### src/rtl/regfile_sb.sv
// Parametrised register file: one write port, two registered read ports and a
// per-register pending-write scoreboard with optional zero register and bypass.
module regfile_sb #(
  parameter int DATA_W   = 32,
  parameter int ADDR_W   = 5,
  parameter int ZERO_REG = 1,
  parameter int BYPASS   = 1
) (
  input  logic              clk,
  input  logic              rst_n,
  input  logic              write_en,
  input  logic [ADDR_W-1:0] write_reg,
  input  logic [DATA_W-1:0] write_data,
  input  logic              read_en1,
  input  logic [ADDR_W-1:0] read_reg1,
  input  logic              read_en2,
  input  logic [ADDR_W-1:0] read_reg2,
  output logic [DATA_W-1:0] read_data1_o,
  output logic [DATA_W-1:0] read_data2_o,
  output logic              read_busy1_o,
  output logic              read_busy2_o,
  input  logic              rsv_en,
  input  logic [ADDR_W-1:0] rsv_reg
);

  localparam int DEPTH = 2 ** ADDR_W;

  logic [DATA_W-1:0] mem_r [DEPTH];
  logic [DEPTH-1:0]  busy_r;
  logic [DEPTH-1:0]  busy_nxt_s;
  logic              wr_ok_s;
  logic              rsv_ok_s;
  logic [DATA_W-1:0] rd1_data_s;
  logic [DATA_W-1:0] rd2_data_s;
  logic              rd1_busy_s;
  logic              rd2_busy_s;

  function automatic logic is_zero_idx(input logic [ADDR_W-1:0] idx);
    return (ZERO_REG != 0) && (idx == {ADDR_W{1'b0}});
  endfunction

  // Returns {busy, data} seen by a read port, applying zero-register and bypass priority.
  function automatic logic [DATA_W:0] read_sel(
    input logic [ADDR_W-1:0] idx,
    input logic [DATA_W-1:0] stored,
    input logic              busy_bit,
    input logic              we,
    input logic [ADDR_W-1:0] wr,
    input logic [DATA_W-1:0] wd
  );
    if (is_zero_idx(idx)) begin
      return {1'b0, {DATA_W{1'b0}}};
    end else if ((BYPASS != 0) && we && (wr == idx)) begin
      return {1'b0, wd};
    end else begin
      return {busy_bit, stored};
    end
  endfunction

  // Qualify write/reserve and build next scoreboard; reserve wins over a same-index write.
  always_comb begin
    wr_ok_s    = write_en && !is_zero_idx(write_reg);
    rsv_ok_s   = rsv_en && !is_zero_idx(rsv_reg);
    busy_nxt_s = busy_r;
    for (int i = 0; i < DEPTH; i++) begin
      if (rsv_ok_s && (rsv_reg == ADDR_W'(i))) begin
        busy_nxt_s[i] = 1'b1;
      end else if (wr_ok_s && (write_reg == ADDR_W'(i))) begin
        busy_nxt_s[i] = 1'b0;
      end else begin
        busy_nxt_s[i] = busy_r[i];
      end
    end
  end

  // Read-port selection against pre-edge storage.
  always_comb begin
    {rd1_busy_s, rd1_data_s} = read_sel(read_reg1, mem_r[read_reg1], busy_r[read_reg1],
                                        write_en, write_reg, write_data);
    {rd2_busy_s, rd2_data_s} = read_sel(read_reg2, mem_r[read_reg2], busy_r[read_reg2],
                                        write_en, write_reg, write_data);
  end

  // Register storage and scoreboard.
  always_ff @(posedge clk) begin
    if (!rst_n) begin
      for (int i = 0; i < DEPTH; i++) begin
        mem_r[i] <= {DATA_W{1'b0}};
      end
      busy_r <= {DEPTH{1'b0}};
    end else begin
      if (wr_ok_s) begin
        mem_r[write_reg] <= write_data;
      end
      busy_r <= busy_nxt_s;
    end
  end

  // Registered read outputs; a disabled port holds its last value.
  always_ff @(posedge clk) begin
    if (!rst_n) begin
      read_data1_o <= {DATA_W{1'b0}};
      read_data2_o <= {DATA_W{1'b0}};
      read_busy1_o <= 1'b0;
      read_busy2_o <= 1'b0;
    end else begin
      if (read_en1) begin
        read_data1_o <= rd1_data_s;
        read_busy1_o <= rd1_busy_s;
      end
      if (read_en2) begin
        read_data2_o <= rd2_data_s;
        read_busy2_o <= rd2_busy_s;
      end
    end
  end

endmodule

### config.mk
export PLATFORM = ihp-sg13g2
export DESIGN_NAME = regfile_sb
export DESIGN_NICKNAME = d
export VERILOG_FILES = /design/src/rtl/regfile_sb.sv
export SDC_FILE = /design/constraint.sdc
export NUM_CORES = 2
export LEC_CHECK = 0
export ABC_AREA = 1
export BUFFER_PORTS_ARGS = -buffer_cell sg13g2_buf_4
export CAP_MARGIN = 20
export CORE_AREA = 18 18 479 482
export DETAILED_ROUTE_END_ITERATION = 8
export DIE_AREA = 0 0 497 500
export GPL_TIMING_DRIVEN = 0
export PLACE_DENSITY = 0.78
export SLEW_MARGIN = 5
export SYNTH_ARGS = -nofsm -noshare
export SYNTH_HDL_FRONTEND = slang
export SYNTH_SLANG_ARGS = --single-unit
export TNS_END_PERCENT = 50
### constraint.sdc
create_clock -name clk -period 2.2 [get_ports clk]
set_input_delay 0.22 -clock clk [delete_from_list [all_inputs] [get_ports clk]]
set_output_delay 0.22 -clock clk [all_outputs]
set_load 0.01 [all_outputs]
==> results.ini <==
[yosys]
ys_dominant_reg_cell=dfrbpq_1
synth.area.top_cells=dfrbpq_1 (43%), nand2_1 (21%), o21ai_1 (8.9%), nand3_1 (8.2%), inv_1 (4.7%)
syn_inst=9712
ys.warnings.count=1
yosysTopAreaCellShare_pct=42.9
synth.most_common_cell=nand2_1
synth_area_leader_cell=dfrbpq_1
yosysUniqueCellTypes=27
synth.top_cells.by_count=nand2_1 (3620), o21ai_1 (1225), nand3_1 (1120)
syn_avg_cell_area_um2=12.8
synth_comb_area_leader=simple AND/OR/NAND/NOR gates
synth_compound_area_share_pct=11.9
synth_mux_area_share_pct=0
syn_area_mm2=0.124
yosysSeqAreaShare_pct=42.9
synthXorXnorAreaFrac_pct=0.0700
ys_ff_latch=1089
yosys.area_share.simple_pct=31.3

[sta]
drv_fanout=3
setup_viol=51
fin_skew_ps=15.4
rsz0062_at_grt=false
hold_viol=0
worstMarginPinSlew_ps=822
slew_headroom_pct=67.2
fin_crit_ps=2390
fin_ws_ps=-185
drv_slew=0
fmaxAchievable_ghz=0.419
fin_crit_sh_pct=108

[worst_setup_path]
worstSetupPathType=in2reg
crit_chain=buf_4 > inv_4 > buf_8 > buf_8 > buf_2 > buf_8 > buf_2 > buf_8 > buf_1 > nand3_1 > nand3_1 > nand3_1 > nand2_1 > nand2_1 > nand2_1 > nand2_1 > a21oi_1
rrSetupSlack_ps=750
path_delay_family=buffers and inverters
path_depth=17
rr_worst_depth=10
crit_required_ps=2490
cpMaxStageDelayCell=buf_1
startpoint_type=primary input
worstReg2RegEnd=read_data1_o[17]$_SDFFE_PN0P_
timing.rr.start=mem_r[9][17]$_SDFFCE_PN0P_
arrival_ps=2680
path_max_fanout=8
slowest_delay_ps=330
crit_buf_inv=9
critPathCaptureType=register

[placement]
dp_cells=11583
place.gp.congestion=0.695
hpwl_um=452000
io_buffers=71

[routing]
drc=0
drtPass1Iterations=6
viasPerCell=6.99
dr_wl_metal4_um=129000
ant_nets=0
avgRoutedWirePerCell_um=46.7
wirelength_um=551000
via_count=82488
drt_iter0_markers=13472
dr_wl_metal3_um=212000
wl_metal2_um=177000

[power]
vdd.ir_drop.worst_uv=43400
power_density_mw_per_mm2=357
total_power_mw=52.7
p_leak_nw=4890

[die]
nWellTaps=0
core_mm2=0.212
initial_utilization_pct=58.6
dieWidth_um=497
ios=124
die_h_um=500
die_area_mm2=0.249
placementRows=122

[worst_hold_path]
holdPathEnd=mem_r[8][3]$_SDFFCE_PN0P_
hp-start=write_data[3]
worstHoldPathType=in2reg
whs_path_depth=3

[status]
violations=max-fanout violations, negative setup slack
status=complete, but fails checks

[finish]
drive_above_1_share_pct=9.01
seq_area_mm2=0.0533
fill_cells=10648
area_growth_pct=18.8
multi_input_area_mm2=0.0539
stdcell_count=11804
fin_nets=11841

[clock_tree]
cts_root_buffer=buf_16
cts_buffers=186
cts.path.max_buffers=4
clk_pin_slew_ps=30
clk_latency_ps=440
htree_levels=5
cts_sinks=1089
cts_tree=built

[global_route]
grt_pass1_vias=72596
gr-total-overflow=0
grt_usage_pct=27.5
grt_max_degree=17
grt_pass1_wl_um=717000
grt_antenna_before_repair=5

[run]
cap_violations=0

-- area by class of cell --
| type | instances | share of cell area, % |
|---|---|---|
| buffer | 870 | 7.55 |
| antenna | 12 | 0.0442 |
| clock buffer | 196 | 6.02 |
| inverter | 1086 | 4.02 |
| tie | 1089 | 5.35 |
| multi-input combinational | 6666 | 36.5 |
| sequential | 1089 | 36.1 |
| timing repair buffer | 795 | 4.41 |
| clock inverter | 1 | 0.00369 |
-- registers in the layout, summed over array words and instances (netlist names) --
name	flops
busy_r	31
mem_r	992
read_busy1_o	1
read_busy2_o	1
read_data1_o	32
read_data2_o	32
-- repair_timing --
item / in CTS / in global routing
endpoints found under the setup margin: 63 / 17
pin swaps: 0 / 0
hold endpoints to repair: 12 / 0
hold buffers: 12 / 0
setup buffers: 0 / 0
gates resized for setup: 52 / 11
-- cell usage in the layout, fill, tap and decap left out, drive strengths merged --
| cell type | netlist | final |
|---|---|---|
| nand3 | 1120 | 1120 |
| dlygate4sd3 | 0 | 12 |
| dfrbpq | 1089 | 1089 |
| a22oi | 29 | 29 |
| nand2 | 3622 | 3622 |
| nor3 | 20 | 20 |
| nor2b | 87 | 87 |
| nand2b | 2 | 2 |
| nand4 | 1 | 1 |
| nor4 | 2 | 2 |
| inv | 1086 | 1087 |
| antennanp | 0 | 12 |
| nor2 | 193 | 193 |
| buf | 870 | 1849 |
| xor2 | 1 | 1 |
| a21oi | 359 | 359 |
| tiehi | 1 | 1089 |
| xnor2 | 5 | 5 |
| o21ai | 1225 | 1225 |
-- worst register-to-register path: cells and delay by family (launching register included) --
kind	cells	stage delay, ps
buffers and inverters	1	60
AOI/OAI and AO/OA	1	110
DFF	1	180
and+or+nand+nor	8	980
-- logic make-up (layout without fill, tap and decap cells) --
family                 count (synthesis)  in the layout
AND/OR/NAND/NOR                     5047           5047
buffers and inverters               1956           2948
AO/OA/AOI/OAI                       1613           1613
flip-flops                          1089           1089
XOR/XNOR                               6              6
other                                  1           1101
-- how the worst max path moves through the flow --
| stage | slack (ps) | end | from |
|---|---|---|---|
| after floorplan | 950 | read_data1_o[12]$_SDFFE_PN0P_ | read_reg1[2] |
| after global placement | 150 | read_data2_o[15]$_SDFFE_PN0P_ | read_reg2[0] |
| after detailed placement | -1190 | read_data2_o[13]$_SDFFE_PN0P_ | read_reg2[0] |
| after CTS | 2 | read_data1_o[17]$_SDFFE_PN0P_ | read_reg1[0] |
| after global routing | 9 | read_busy1_o$_SDFFE_PN0P_ | read_reg1[1] |
| final | -190 | read_data2_o[16]$_SDFFE_PN0P_ | read_reg2[0] |
-- report_power, final --
part	switching (mW)	internal, mW	total (mW)
clock	6.87	13.0	19.8
combinational	4.29	1.42	5.71
sequential	0.0853	27.1	27.2
-- layer usage --
layer / global-route usage [%] / up-vias / share of wire [%]
Metal1: - / 34419 / -
Metal2: 53.4 / 36105 / 32
Metal3: 40.2 / 9762 / 39
Metal4: 15.1 / 2202 / 23
Metal5: 3.65 / - / 6.0
-- stage by stage --
step	setup TNS [ps]	utilization, %	instance area [um^2]	hold WS, ps	worst slack, ps
floorplan	0	-	132000	286	950
global placement	0	62.8	133000	299	149
detailed placement	-59280	65.2	138000	302	-1190
CTS	0	69.5	148000	2.64	1.58
global route	0	69.6	148000	12.9	9.02
finish	-3410	69.6	148000	111	-185
Power figures use the tool's default switching activity.
